$ cat src/rtl/imem_loader.sv
// Program loader: parses a framed byte stream (16-bit word count, then big-endian
// 32-bit words) into instruction-memory writes, holding the CPU in reset until done.
module imem_loader #(
  parameter int          IM_AW     = 10,
  parameter logic [31:0] TEXT_BASE = 32'h0000_3000
) (
  input  logic             clk,
  input  logic             rst_n,
  input  logic             start,
  input  logic             in_valid,
  input  logic [7:0]       in_data,
  output logic             in_ready,
  output logic             im_we,
  output logic [IM_AW-1:0] im_addr,
  output logic [31:0]      im_wdata,
  output logic             cpu_rst,
  output logic             done,
  output logic             err,
  output logic [15:0]      words_loaded,
  output logic [31:0]      load_pc
);

  typedef enum logic [2:0] {
    S_HDR_HI = 3'd0,
    S_HDR_LO = 3'd1,
    S_DATA   = 3'd2,
    S_WRITE  = 3'd3,
    S_DONE   = 3'd4,
    S_ERR    = 3'd5
  } state_t;

  // Widened by one bit so that N == 2^IM_AW is representable as the legal maximum.
  localparam logic [16:0] DEPTH = 17'd1 << IM_AW;

  state_t             state_r;
  state_t             state_s;
  logic               accept_s;
  logic [15:0]        n_s;
  logic [7:0]         n_hi_r;
  logic [15:0]        n_r;
  logic [1:0]         cnt_r;
  logic [23:0]        word_r;
  logic [IM_AW-1:0]   idx_r;
  logic [15:0]        wl_r;
  logic               in_ready_r;
  logic               im_we_r;
  logic [IM_AW-1:0]   im_addr_r;
  logic [31:0]        im_wdata_r;
  logic               cpu_rst_r;
  logic               done_r;
  logic               err_r;

  assign accept_s = in_valid && in_ready_r;
  assign n_s      = {n_hi_r, in_data};

  // State register.
  always_ff @(posedge clk or negedge rst_n) begin
    if (!rst_n) begin
      state_r <= S_HDR_HI;
    end else begin
      state_r <= state_s;
    end
  end

  // Next-state decode.
  always_comb begin
    state_s = state_r;
    case (state_r)
      S_HDR_HI: begin
        if (accept_s) state_s = S_HDR_LO;
        else          state_s = S_HDR_HI;
      end
      S_HDR_LO: begin
        if (!accept_s)                 state_s = S_HDR_LO;
        else if (n_s == 16'd0)         state_s = S_DONE;
        else if ({1'b0, n_s} > DEPTH)  state_s = S_ERR;
        else                           state_s = S_DATA;
      end
      S_DATA: begin
        if (accept_s && (cnt_r == 2'd3)) state_s = S_WRITE;
        else                             state_s = S_DATA;
      end
      S_WRITE: begin
        if ((wl_r + 16'd1) == n_r) state_s = S_DONE;
        else                       state_s = S_DATA;
      end
      S_DONE: begin
        if (start) state_s = S_HDR_HI;
        else       state_s = S_DONE;
      end
      S_ERR: begin
        if (start) state_s = S_HDR_HI;
        else       state_s = S_ERR;
      end
      default: state_s = S_HDR_HI;
    endcase
  end

  // Header capture, word assembly and write-index bookkeeping.
  always_ff @(posedge clk or negedge rst_n) begin
    if (!rst_n) begin
      n_hi_r     <= 8'd0;
      n_r        <= 16'd0;
      cnt_r      <= 2'd0;
      word_r     <= 24'd0;
      idx_r      <= '0;
      wl_r       <= 16'd0;
      im_addr_r  <= '0;
      im_wdata_r <= 32'd0;
    end else begin
      case (state_r)
        S_HDR_HI: begin
          if (accept_s) n_hi_r <= in_data;
        end
        S_HDR_LO: begin
          if (accept_s) begin
            n_r   <= n_s;
            cnt_r <= 2'd0;
            idx_r <= '0;
          end
        end
        S_DATA: begin
          if (accept_s) begin
            word_r <= {word_r[15:0], in_data};
            cnt_r  <= cnt_r + 2'd1;
            // Present the completed word together with the strobe in WRITE.
            if (cnt_r == 2'd3) begin
              im_wdata_r <= {word_r, in_data};
              im_addr_r  <= idx_r;
            end
          end
        end
        S_WRITE: begin
          idx_r <= idx_r + IM_AW'(1);
          wl_r  <= wl_r + 16'd1;
        end
        S_DONE, S_ERR: begin
          if (start) begin
            idx_r <= '0;
            wl_r  <= 16'd0;
          end
        end
        default: begin
          cnt_r <= 2'd0;
        end
      endcase
    end
  end

  // Registered status/strobe outputs, decoded from the state being entered.
  always_ff @(posedge clk or negedge rst_n) begin
    if (!rst_n) begin
      in_ready_r <= 1'b0;
      im_we_r    <= 1'b0;
      done_r     <= 1'b0;
      err_r      <= 1'b0;
      cpu_rst_r  <= 1'b1;
    end else begin
      in_ready_r <= (state_s == S_HDR_HI) || (state_s == S_HDR_LO) || (state_s == S_DATA);
      im_we_r    <= (state_s == S_WRITE);
      done_r     <= (state_s == S_DONE);
      err_r      <= (state_s == S_ERR);
      cpu_rst_r  <= (state_s != S_DONE);
    end
  end

  assign in_ready     = in_ready_r;
  assign im_we        = im_we_r;
  assign im_addr      = im_addr_r;
  assign im_wdata     = im_wdata_r;
  assign cpu_rst      = cpu_rst_r;
  assign done         = done_r;
  assign err          = err_r;
  assign words_loaded = wl_r;
  assign load_pc      = TEXT_BASE;

endmodule
$ cat config.mk
export PLATFORM = asap7
export DESIGN_NAME = imem_loader
export DESIGN_NICKNAME = d
export VERILOG_FILES = /design/src/rtl/imem_loader.sv
export SDC_FILE = /design/constraint.sdc
export NUM_CORES = 1
export LEC_CHECK = 0
export ABC_AREA = 1
export BUFFER_PORTS_ARGS = -buffer_cell BUFx2_ASAP7_75t_R
export CAP_MARGIN = 30
export CORE_MARGIN = 0.75
export CORE_UTILIZATION = 55
export CORNER = BC
export DETAILED_ROUTE_END_ITERATION = 10
export MAX_ROUTING_LAYER = M5
export PLACE_DENSITY = 0.75
export SYNTH_ARGS = -nofsm -noshare
export SYNTH_HDL_FRONTEND = slang
export SYNTH_SLANG_ARGS = --single-unit
export TNS_END_PERCENT = 30
$ cat constraint.sdc
# times in ps, capacitances in fF
create_clock -name clk -period 300 [get_ports clk]
set_input_delay 0 -clock clk [delete_from_list [all_inputs] [get_ports clk]]
set_output_delay 0 -clock clk [all_outputs]
set_load 0.5 [all_outputs]
* Word-level counts from Yosys, hierarchy flattened
Index checks and enable logic that the tools add are counted.
Cells by class: mux-type cells 17, order comparisons 1, add/sub/neg operators 3, bitwise logic cells 1, reductions and logical operators 18, eq/ne operators 16
Operators by type and width (number):
- case mux 16 bit (2 select lines) | 1
- case mux 10 bit (3 select lines) | 1
- two-way mux 10 bit | 2
- two-way mux 3 bit | 6
- case mux 3 bit (6 select lines) | 1
- adder 16 x 1 -> 16 bit (second input constant) | 1
- equality test 16 bit | 1
- > comparator 16 x 11 -> 1 bit (second input constant) | 1
- logical NOT 16 bit | 1
- two-way mux 16 bit | 1
- equality test 3 x 2 -> 1 bit (second input constant) | 4
- equality test 3 bit (second input constant) | 4
- adder 10 x 1 -> 10 bit (second input constant) | 1
- AND reduction 3 bit | 3
- AND reduction 2 bit | 4
- equality test 3 x 1 -> 1 bit (second input constant) | 2
- logical NOT 3 bit | 2
- inequality test 2 bit (second input constant) | 3
- case mux 2 bit (3 select lines) | 1
- two-way mux 2 bit | 2
- OR reduction 4 bit | 1
- inequality test 3 bit (second input constant) | 1
- nonzero test 3 bit | 1
- adder 2 x 1 -> 2 bit (second input constant) | 1
- 7 further kinds | 10
Word-level totals: register bits 126, word-level logic and storage cells 70, input bits 12

* Logic depth before layout (Yosys ltp)
Gate-level depths: netlist of run 1.
depth in word-level cells 8, gate-level depth with buffers 13, gate-level depth less buffers 12

* Least setup slack after synthesis of run 1
Ideal clock, no wire load.
path type reg2reg, start point reg wl_r[2] (netlist: words_loaded[2]), end point reg cpu_rst_r (netlist: cpu_rst), data required time 285.0 ps, data arrival time 235.5 ps, setup time 15.0 ps, path buffers 0, path slack 49.6 ps, clock period less this slack 250.4 ps, cell stages (with the launch flop) 13, cell sequence DFFASRHQNx1 -> NOR2x1 -> NAND2x2 -> NOR2x2 -> INVx1 -> NAND2x1 -> XOR2x2 -> NOR2x1 -> NAND2x1 -> NOR2x1 -> NAND3x1 -> OAI21x1 -> NAND2x2
On the way: cells in the longest elaborated chain, start to end 5
Ends and longest elaborated chain:
- start, declared | line 44 | logic [15:0] wl_r;
- start signal, assigned | line 135 | wl_r <= wl_r + 16'd1;
- adder 16 x 1 -> 16 bit | line 84 | if ((wl_r + 16'd1) == n_r) state_s = S_DONE;
- equality test 16 bit | line 84
- two-way mux 3 bit | line 84
- case mux 3 bit (6 select lines) | line 68 | case (state_r)
- net state_s[2] | line 36 | state_t state_s;
- inequality test 3 bit | line 163 | cpu_rst_r <= (state_s != S_DONE);
- end signal, assigned | line 163
- end, declared | line 49 | logic cpu_rst_r;
The timed path passes the listed nets, and every way through them passes these cells. A chain may end at the register's enable or synchronous reset.

* Final worst setup path of run 1
start point reg wl_r[4] (netlist: words_loaded[4]), end point reg cpu_rst_r (netlist: cpu_rst)
The elaborated chain is that of the path after synthesis.

==> key figures, run 1 <==
Outcome
  • Outcome: finished, final reports clean

Yosys
  • Synth Instances: 726
  • Synthesized area per cell: 0.1360 um2
  • Yosys warning count: 1
  • Register area share after synthesis: 0.4838
  • Leading register cell type out of synthesis: DFFASRHQNx1
  • Yosys cell types: 31
  • Post-Syn Area: 98.74 um2
  • Async SR Flop Fraction: 1.000
  • #FFs+latches synth: 126

Route
  • Routed wl M3: 943 um
  • Initial DRC Count: 170
  • Post-DR wirelength/cell: 1.768 um
  • Vias: a little under 7,000
  • Router iterations before antenna repair: 4
  • M2 WL: between 700 and 800 um
  • Routed wl M4: around 200 um
  • Vias per inst: 6.297
  • DRC Markers: 0
  • Final ANT Viol Nets: 0
  • DR top layer: M5
  • Total Wirelength: 1924 um

Critical path
  • Worst path max stage delay: 57 ps
  • Kind of critical path: flop to flop
  • CP required: 346 ps
  • Worst-path fanout max: 6
  • Arrival time at the worst endpoint: around 320 ps
  • CP Capture Type: flop
  • Crit-path leading delay family: simple AND/OR/NAND/NOR gates
  • CP bufs+invs: 1
  • Slowest cell on the critical path: DFFASRHQNx1
  • Crit path cell chain: NOR2x1, NAND2x1, NOR2x2, INVx1, NAND2x1, XOR2x2, NOR2x1, NAND2x1, NOR2x1, NAND3x1, OAI21x1, NAND2x2
  • Critical Path Source Type: flop

STA
  • Fin Setup TNS: 0 ps
  • Max Freq: 3640 MHz
  • RSZ-0062 raised after global routing: false
  • Tmin final: 274.7 ps
  • Relative slew slack: 0.3959
  • Final setup violation count: 0
  • Max Slew Vio Count: 0
  • Clock skew: 3.676 ps
  • Tightest Pin Transition: 193.3 ps
  • Hold WS: 6.567 ps
  • Period utilisation layout: 0.9158
  • Final Hold Fails: 0

Place
  • # port buffers: 74
  • Routability congestion estimate: 0.6521
  • Dpl hpwl: ~1300 um

Power
  • Worst VDD drop: 0.006170 V
  • Combinational share of power: 0.329
  • Part of the power in registers: 0.348
  • Int Pwr: about 1.4 mW
  • Leak: roughly 63 nW
  • PD cells: 17,950 mW/mm2
  • Switching part of the total: 0.3528
  • Sw Pwr: 0.7557 mW
  • Clk network pwr share: 0.323

Global routing
  • GRT overflow: 0
  • Largest net degree at the start of global routing: 55
  • Number of global-route vias before repair: 6,362
  • Wire length of the first global-routing pass: approximately 3100 um
  • GRT Util Overall: 0.1425

Layout
  • # nets final: roughly 990
  • Final Core Density: 0.6736
  • Fraction of layout cells with a size suffix above 1: 0.2323
  • Most frequent cells in the layout: INVx1 (130), TIEHIx1 (128), DFFASRHQNx1 (126), BUFx2 (125), NOR2x1 (95)
  • Most common cell after layout, fill and taps aside: INVx1
  • Fillers: 954
  • Synthesis-to-finish area growth: 20.88%
  • # diodes: 0

Job
  • Max-Cap Viols: 0

Clock network
  • Reg clk slew, reported paths: around 11 ps
  • Clock net sink count: approximately 130
  • CTS max path bufs: 2
  • CTS tree: built
  • Clock H-tree levels: 4
  • Skew-Pair Late Insertion Delay: 61 ps
  • Clock Root Buffer: BUFx4
  • Num CTS Buffers: 17

Floorplanning
  • Core Box Area: 177.2 um2
  • Height of the die: 14.90 um
  • FP Rows: 49
  • I/O pin count: 107
  • Initial Utilization: 0.5573
  • Die X: 14.90 um
  • Die footprint: 222.0 um2

Min path
  • HP Class: input port to flop
## synthesized netlist by cell type, types with 14 or more instances
library cell	n	share of area
NOR2x1	95	0.084
INVx1	130	0.058
OA21x2	18	0.019
AND3x1	39	0.035
AND2x2	14	0.012
DFFASRHQNx1	126	0.48
BUFx2	58	0.043
OAI21x1	21	0.025
AO21x1	90	0.080
AOI21x1	15	0.018
AO32x1	15	0.018
NAND2x1	44	0.039
## power groups by stage
stage | Combinational [mW] | Clock [mW] | Sequential, mW
2_1_floorplan | 0.604 | 0 | 0.736
3_3_place_gp | 0.667 | 0 | 0.754
3_5_place_dp | 0.671 | 0 | 0.755
4_1_cts | 0.703 | 0.698 | 0.744
5_1_grt | 0.740 | 0.719 | 0.751
6_report | 0.705 | 0.692 | 0.745
## registers in the layout, summed over array words and instances (netlist names)
register and cells:
n_r 16, word_r 24, n_hi_r 8, cpu_rst 1, im_addr 10, words_loaded 16, err 1, im_wdata 32
cnt_r 2, idx_r 10, state_r 3, done 1, im_we 1, in_ready 1
## worst reg2reg max path: stages, from the launching register on
cell and delay, ps:
DFFASRHQNx1 57, NOR2x1 23, NAND2x1 32, NOR2x2 23
INVx1 15, NAND2x1 11, XOR2x2 26, NOR2x1 10
NAND2x1 10, NOR2x1 10, NAND3x1 14, OAI21x1 19
NAND2x2 11
## cell families (layout without fill, tap and decap cells)
logic type	Yosys count	in the layout	synth area share
flops	126	126	0.4838
simple gates	223	223	0.2150
xor+xnor	19	19	0.03131
buf+inv	194	302	0.1060
compound gates	162	162	0.1630
other cells	2	158	0.0008860
## per-layer routing
metal,track usage,up-vias
M6,-,0
M5,0.03139,0
M4,0.03168,76
M3,0.2135,459
M7,-,-
M1,-,2597
M2,0.2613,3719
## per-stage QoR
stage               instance area [um2]  power [mW]  setup slack (ps)  std cells
global placement                  110.6       1.422             33.97       1007
finish                            119.4       2.142             25.27       1088
floorplan                         105.6       1.340             49.56        882
detailed placement                110.6       1.426             29.71       1007
CTS                               119.4       2.146             27.43       1088
global route                      119.4       2.210             14.75       1088
## path summary, 6_finish.rpt
path | startpoint | endpoint | slack [ps] | cells past startpoint
worst max-delay path | words_loaded[4] | cpu_rst | 25 | 12
worst min-delay path | in_data[6] | im_wdata[6] | 7 | 6
worst max register to register | words_loaded[4] | cpu_rst | 25 | 12
worst min register to register | idx_r[7] | idx_r[7] | 38 | 1
max in group asynchronous | rst_n | cpu_rst | 198 | 5
min in group asynchronous | rst_n | word_r[6] | 10 | 6
## final cells by class
cell class | instances | area (um2) | area share
clock buffer | 25 | 4.578 | 0.03836
clock inverter | 7 | 0.5978 | 0.005009
inverter | 132 | 5.803 | 0.04862
multi-input combinational | 404 | 40.43 | 0.3387
sequential | 126 | 47.76 | 0.4002
tap | 98 | 2.858 | 0.02394
tie | 158 | 6.911 | 0.05790
timing repair buffer | 138 | 10.41 | 0.08722
## repair_timing
action	CTS	global route
setup buffers	0	0
hold endpoints to repair	98	0
resized for setup	0	0
hold buffers	49	0
Note: power is estimated with default switching activity, not from simulation.
==> run 2, diff against run 1 <==
BUFFER_PORTS_ARGS = -buffer_cell BUFx3_ASAP7_75t_R   (was -buffer_cell BUFx2_ASAP7_75t_R)
==> key figures, run 2 (synthesis results as in run 1) <==
Outcome
  • Outcome: complete, but fails checks
  • Failing checks: hold timing

Floorplanning
  • Initial Utilization: 0.5573
  • Core Box Area: 177.2 um2
  • I/O pin count: 107
  • Height of the die: 14.90 um
  • FP Rows: 49
  • Die X: 14.90 um
  • Die footprint: about 220 um2

Route
  • Initial DRC Count: 204
  • Total Wirelength: slightly below 2000 um
  • Vias: 6,857
  • DRC Markers: 0
  • Vias per inst: around 6.3
  • Final ANT Viol Nets: 0
  • Post-DR wirelength/cell: 1.780 um
  • Router iterations before antenna repair: 3

Global routing
  • Wire length of the first global-routing pass: 3153 um
  • Global Route M2 Usage: 0.2579
  • GRT overflow: 0
  • GRT Util Overall: 0.1443
  • Number of global-route vias before repair: 6,333
  • Busiest layer in global routing: M2
  • Largest net degree at the start of global routing: 58
  • M3 Usage GRT: 0.2196
  • M4 Usage GRT: 0.03345

Layout
  • Design Area, Final: 120.7 um2
  • Register Area: 47.76 um2
  • Fraction of layout cells with a size suffix above 1: 0.2308
  • Fin cells: 1,086
  • Max FFs per register: 32
  • Most frequent cells in the layout: INVx1 (130), TIEHIx1 (128), DFFASRHQNx1 (126), NOR2x1 (95), AO21x1 (90)
  • Final Core Density: 0.6814
  • Synthesis-to-finish area growth: 22.27%
  • # diodes: 0
  • # nets final: 987
  • Most common cell after layout, fill and taps aside: INVx1
  • Area of the multi-input gates: 40.43 um2
  • Fillers: 935

Place
  • # port buffers: 74
  • DP Worst Slack: 31.33 ps
  • Dpl cell area: 111.9 um2
  • Dpl hpwl: 1336 um
  • Routability congestion estimate: 0.6559
  • Placed insts: 1,005

Critical path
  • Critical Path Source Type: flop
  • Worst-path fanout max: 6
  • CP required: 347 ps
  • Crit path cell chain: NOR2x1, NAND2x1, NOR2x2, INVx1, NAND2x1, XOR2x2, NOR2x1, NAND2x1, NOR2x1, NAND3x1, OAI21x1, NAND2x2
  • Slowest cell on the critical path: DFFASRHQNx1
  • Worst path max stage delay: 57 ps
  • Critical path startpoint: words_loaded[4]
  • Arrival time at the worst endpoint: 321 ps
  • CP Capture Type: flop
  • RR Startpoint: words_loaded[4]
  • Kind of critical path: flop to flop

Clock network
  • Clock net sink count: 126
  • Reg clk slew, reported paths: 11 ps
  • CTS max path bufs: 2
  • Skew-Pair Late Insertion Delay: 62 ps
  • Num CTS Buffers: 17
  • CTS tree: built
  • Clock Root Buffer: BUFx4
  • Clock H-tree levels: 4

Power
  • Leak: 66.42 nW
  • PD cells: 17,810 mW/mm2
  • Worst VDD drop: 0.005621 V
  • Total power: 2.150 mW

STA
  • Period utilisation layout: 0.9140
  • Max Freq: 3647 MHz
  • Clock skew: 4.269 ps
  • Final setup violation count: 0
  • Worst Slack Setup Final: between 20 and 30 ps
  • RSZ-0062 raised after global routing: false
  • Tmin final: approximately 270 ps
  • Relative slew slack: 0.3617
  • Max Slew Vio Count: 0
  • Fin Setup TNS: 0 ps
  • Final Hold Fails: 4
  • Hold WS: -0.5593 ps
  • Tightest Pin Transition: 204.3 ps

Job
  • Max-Cap Viols: 0

Min path
  • HP Class: input port to asynchronous set/reset pin
==> run 2: cell types whose count changed in the layout (fill, tap and decap cells not counted), sizes merged <==
cell and delta:
INV +3, BUF -5
==> run 2: worst paths after layout <==
| check | end | slack, ps | cells past startpoint |
|---|---|---|---|
| max reg2reg | cpu_rst | 26 | 12 |
| min | n_r[9] | -0.6 | 6 |
| min reg2reg | idx_r[7] | 40 | 1 |
| min in group clk | im_wdata[0] | 7 | 6 |
| max | cpu_rst | 26 | 12 |
| max in group asynchronous | cpu_rst | 207 | 5 |
==> run 2: power by group <==
group,internal (mW),switching [mW],leakage [nW]
logic,0.314,0.392,47.3
clock network,0.424,0.276,4.79
registers,0.643,0.101,14.3
total,1.38,0.769,66.4
==> run 2: repair_timing <==
action | CTS | global route
endpoints found under the hold margin | 104 | 0
hold buffers | 49 | 0
setup buffers | 0 | 0
gates resized for setup | 0 | 0
==> run 2: metal layers <==
| layer | routed length (um) | vias up |
|---|---|---|
| M7 | 0 | - |
| M6 | 0 | 0 |
| M5 | 55 | 0 |
| M4 | 197 | 73 |
| M3 | 952 | 458 |
| M2 | 727 | 3735 |
| M1 | - | 2591 |
==> run 2: cell type report <==
| cell class | instances | area share |
|---|---|---|
| Sequential cell | 126 | 0.3957 |
| Multi-Input combinational cell | 404 | 0.3349 |
| Timing Repair Buffer | 136 | 0.09698 |
| Tie cell | 158 | 0.05725 |
| Inverter | 132 | 0.04807 |
| Clock buffer | 22 | 0.03611 |
| Tap cell | 98 | 0.02367 |
| Clock inverter | 10 | 0.007367 |
==> run 2: worst max-delay path: cells and delay by family (launching register included) <==
family	cells	cell delay (ps)
buffers and inverters	1	15
AOI/OAI and AO/OA	1	19
xor gates and xnor gates	1	26
and+or+nand+nor	9	139
DFF	1	57
==> run 3, diff against run 2 <==
CTS_BUF_LIST = BUFx16f_ASAP7_75t_R   (was unset)
clock period = 345 ps   (was 300 ps; I/O delays follow)
==> key figures, run 3 (synthesis results as in run 1) <==
Outcome
  • Outcome: finished, final reports clean

Layout
  • Most frequent cells in the layout: INVx1 (130), TIEHIx1 (128), DFFASRHQNx1 (126), NOR2x1 (95), AO21x1 (90)
  • Final Core Density: 0.6804
  • Most common cell after layout, fill and taps aside: INVx1
  • Max FFs per register: 32
  • Synthesis-to-finish area growth: 22.09%
  • Fillers: 934
  • # diodes: 0
  • Fraction of layout cells with a size suffix above 1: 0.2181
  • # nets final: 972
  • Fin cells: 1,070

Floorplanning
  • I/O pin count: 107
  • Core Box Area: about 180 um2
  • Initial Utilization: 0.5573
  • Die footprint: about 220 um2
  • Die X: ~15 um
  • Height of the die: about 15 um
  • FP Rows: 49

Power
  • PD cells: 16,690 mW/mm2
  • Int Pwr: 1.303 mW
  • Leak: 66.30 nW
  • Clk network pwr share: 0.373
  • Combinational share of power: 0.302
  • Sw Pwr: 0.7096 mW
  • Switching part of the total: 0.3526
  • Part of the power in registers: 0.325
  • Worst VDD drop: 0.006599 V

Place
  • Placed insts: 1,000
  • Dpl hpwl: 1335 um
  • # port buffers: 74
  • Routability congestion estimate: 0.6760

Clock network
  • Reg clk slew, reported paths: 9 ps
  • CTS max path bufs: 2
  • CTS tree: built
  • Postcts setup bufs: 0
  • Clock H-tree levels: 4
  • Skew-Pair Late Insertion Delay: 49 ps
  • Clock Root Buffer: BUFx16f
  • Clock net sink count: 126
  • Num CTS Buffers: 17

Critical path
  • Arrival time at the worst endpoint: 326 ps
  • Kind of critical path: flop to flop
  • RR Endpoint: cpu_rst
  • CP required: 373 ps
  • R2R Setup Slk: about 47 ps
  • CP Capture Type: flop
  • Worst-path fanout max: 8
  • Cell depth of the worst flop-to-flop path: 12
  • Critical Path Source Type: flop
  • RR Startpoint: words_loaded[0]

Min path
  • HP Class: input port to flop
  • Worst Hold Launch: start
  • WHS Endpoint: err
  • Worst hold stages: 6

Route
  • Initial DRC Count: 172
  • Post-DR wirelength/cell: roughly 1.8 um
  • M2 WL: 743 um
  • Vias per inst: 6.303
  • Routed wl M4: about 190 um
  • Routed wl M3: 931 um
  • Router iterations before antenna repair: 4
  • Vias: 6,744
  • DRC Markers: 0
  • Final ANT Viol Nets: 0
  • Total Wirelength: 1918 um
  • DR top layer: M5

STA
  • Fin Setup TNS: 0 ps
  • Tmin final: 297.9 ps
  • Max Slew Vio Count: 0
  • Tightest Pin Transition: 156.8 ps
  • Relative slew slack: 0.5100
  • Period utilisation layout: 0.8636
  • Final Hold Fails: 0
  • Final setup violation count: 0
  • Max Freq: approximately 3400 MHz
  • Clock skew: around 8.4 ps
  • RSZ-0062 raised after global routing: false

Global routing
  • Largest net degree at the start of global routing: 63
  • GRT overflow: 0
  • Number of global-route vias before repair: 6,161
  • Wire length of the first global-routing pass: 3088 um
  • GRT Util Overall: 0.1415

Job
  • Max-Cap Viols: 0
run 3: changes by cell type in the layout (fill, tap and decap cells not counted), sizes merged:
cell  delta
BUF     -20
INV      +4
run 3: final cells by class:
class / count / area (um2) / share of cell area
Clock buffer: 17 / 5.453 / 0.04523
Clock inverter: 14 / 1.137 / 0.009434
Inverter: 132 / 5.803 / 0.04814
Multi-Input combinational cell: 404 / 40.43 / 0.3354
Sequential cell: 126 / 47.76 / 0.3962
Tap cell: 98 / 2.858 / 0.02371
Tie cell: 158 / 6.911 / 0.05733
Timing Repair Buffer: 121 / 10.19 / 0.08454
run 3: what timing repair did:
item | in CTS | in global routing
endpoints found under the setup margin | 0 | 0
hold buffers | 39 | 0
endpoints found under the hold margin | 95 | 0
resized for setup | 0 | 0
run 3: per-stage QoR:
stage,instance area [um2],power [mW],setup WS [ps],hold slack (ps)
floorplan,105.6,1.165,94.56,-25.79
global placement,111.1,1.237,59.42,18.62
detailed placement,111.1,1.241,57.02,19.08
CTS,120.5,2.012,51.46,3.781
global route,120.5,2.068,35.12,5.467
finish,120.5,2.012,47.06,5.035
run 3: critical path, stage by stage (launching register included):
cell         delay, ps
DFFASRHQNx1         67
NOR2x2              29
NAND2x2             31
NOR2x2              24
INVx1               14
NAND2x1             11
XOR2x2              26
NOR2x1               9
NAND2x1              9
NOR2x1              10
NAND3x1             13
OAI21x1             19
NAND2x2             11
run 3: worst max-delay path by stage:
| stage | start | to | slack (ps) | cells after the start |
|---|---|---|---|---|
| floorplan | words_loaded[2] | cpu_rst | 95 | 12 |
| global placement | words_loaded[0] | cpu_rst | 59 | 12 |
| detailed placement | words_loaded[0] | cpu_rst | 57 | 12 |
| CTS | words_loaded[0] | cpu_rst | 51 | 12 |
| global route | words_loaded[0] | cpu_rst | 35 | 12 |
| finish | words_loaded[0] | cpu_rst | 47 | 12 |
run 3: power groups by stage:
stage / clock network [mW] / logic (mW) / registers, mW
final: 0.750 / 0.607 / 0.655
after floorplan: 0 / 0.525 / 0.640
after detailed placement: 0 / 0.579 / 0.662
after global routing: 0.772 / 0.636 / 0.660
after CTS: 0.753 / 0.605 / 0.655
after global placement: 0 / 0.576 / 0.661
run 3: layer usage:
metal	vias to the layer above	track usage
M5	0	0.03102
M3	437	0.2042
M4	72	0.03451
M2	3675	0.2665
M7	-	-
M1	2560	-
M6	0	-
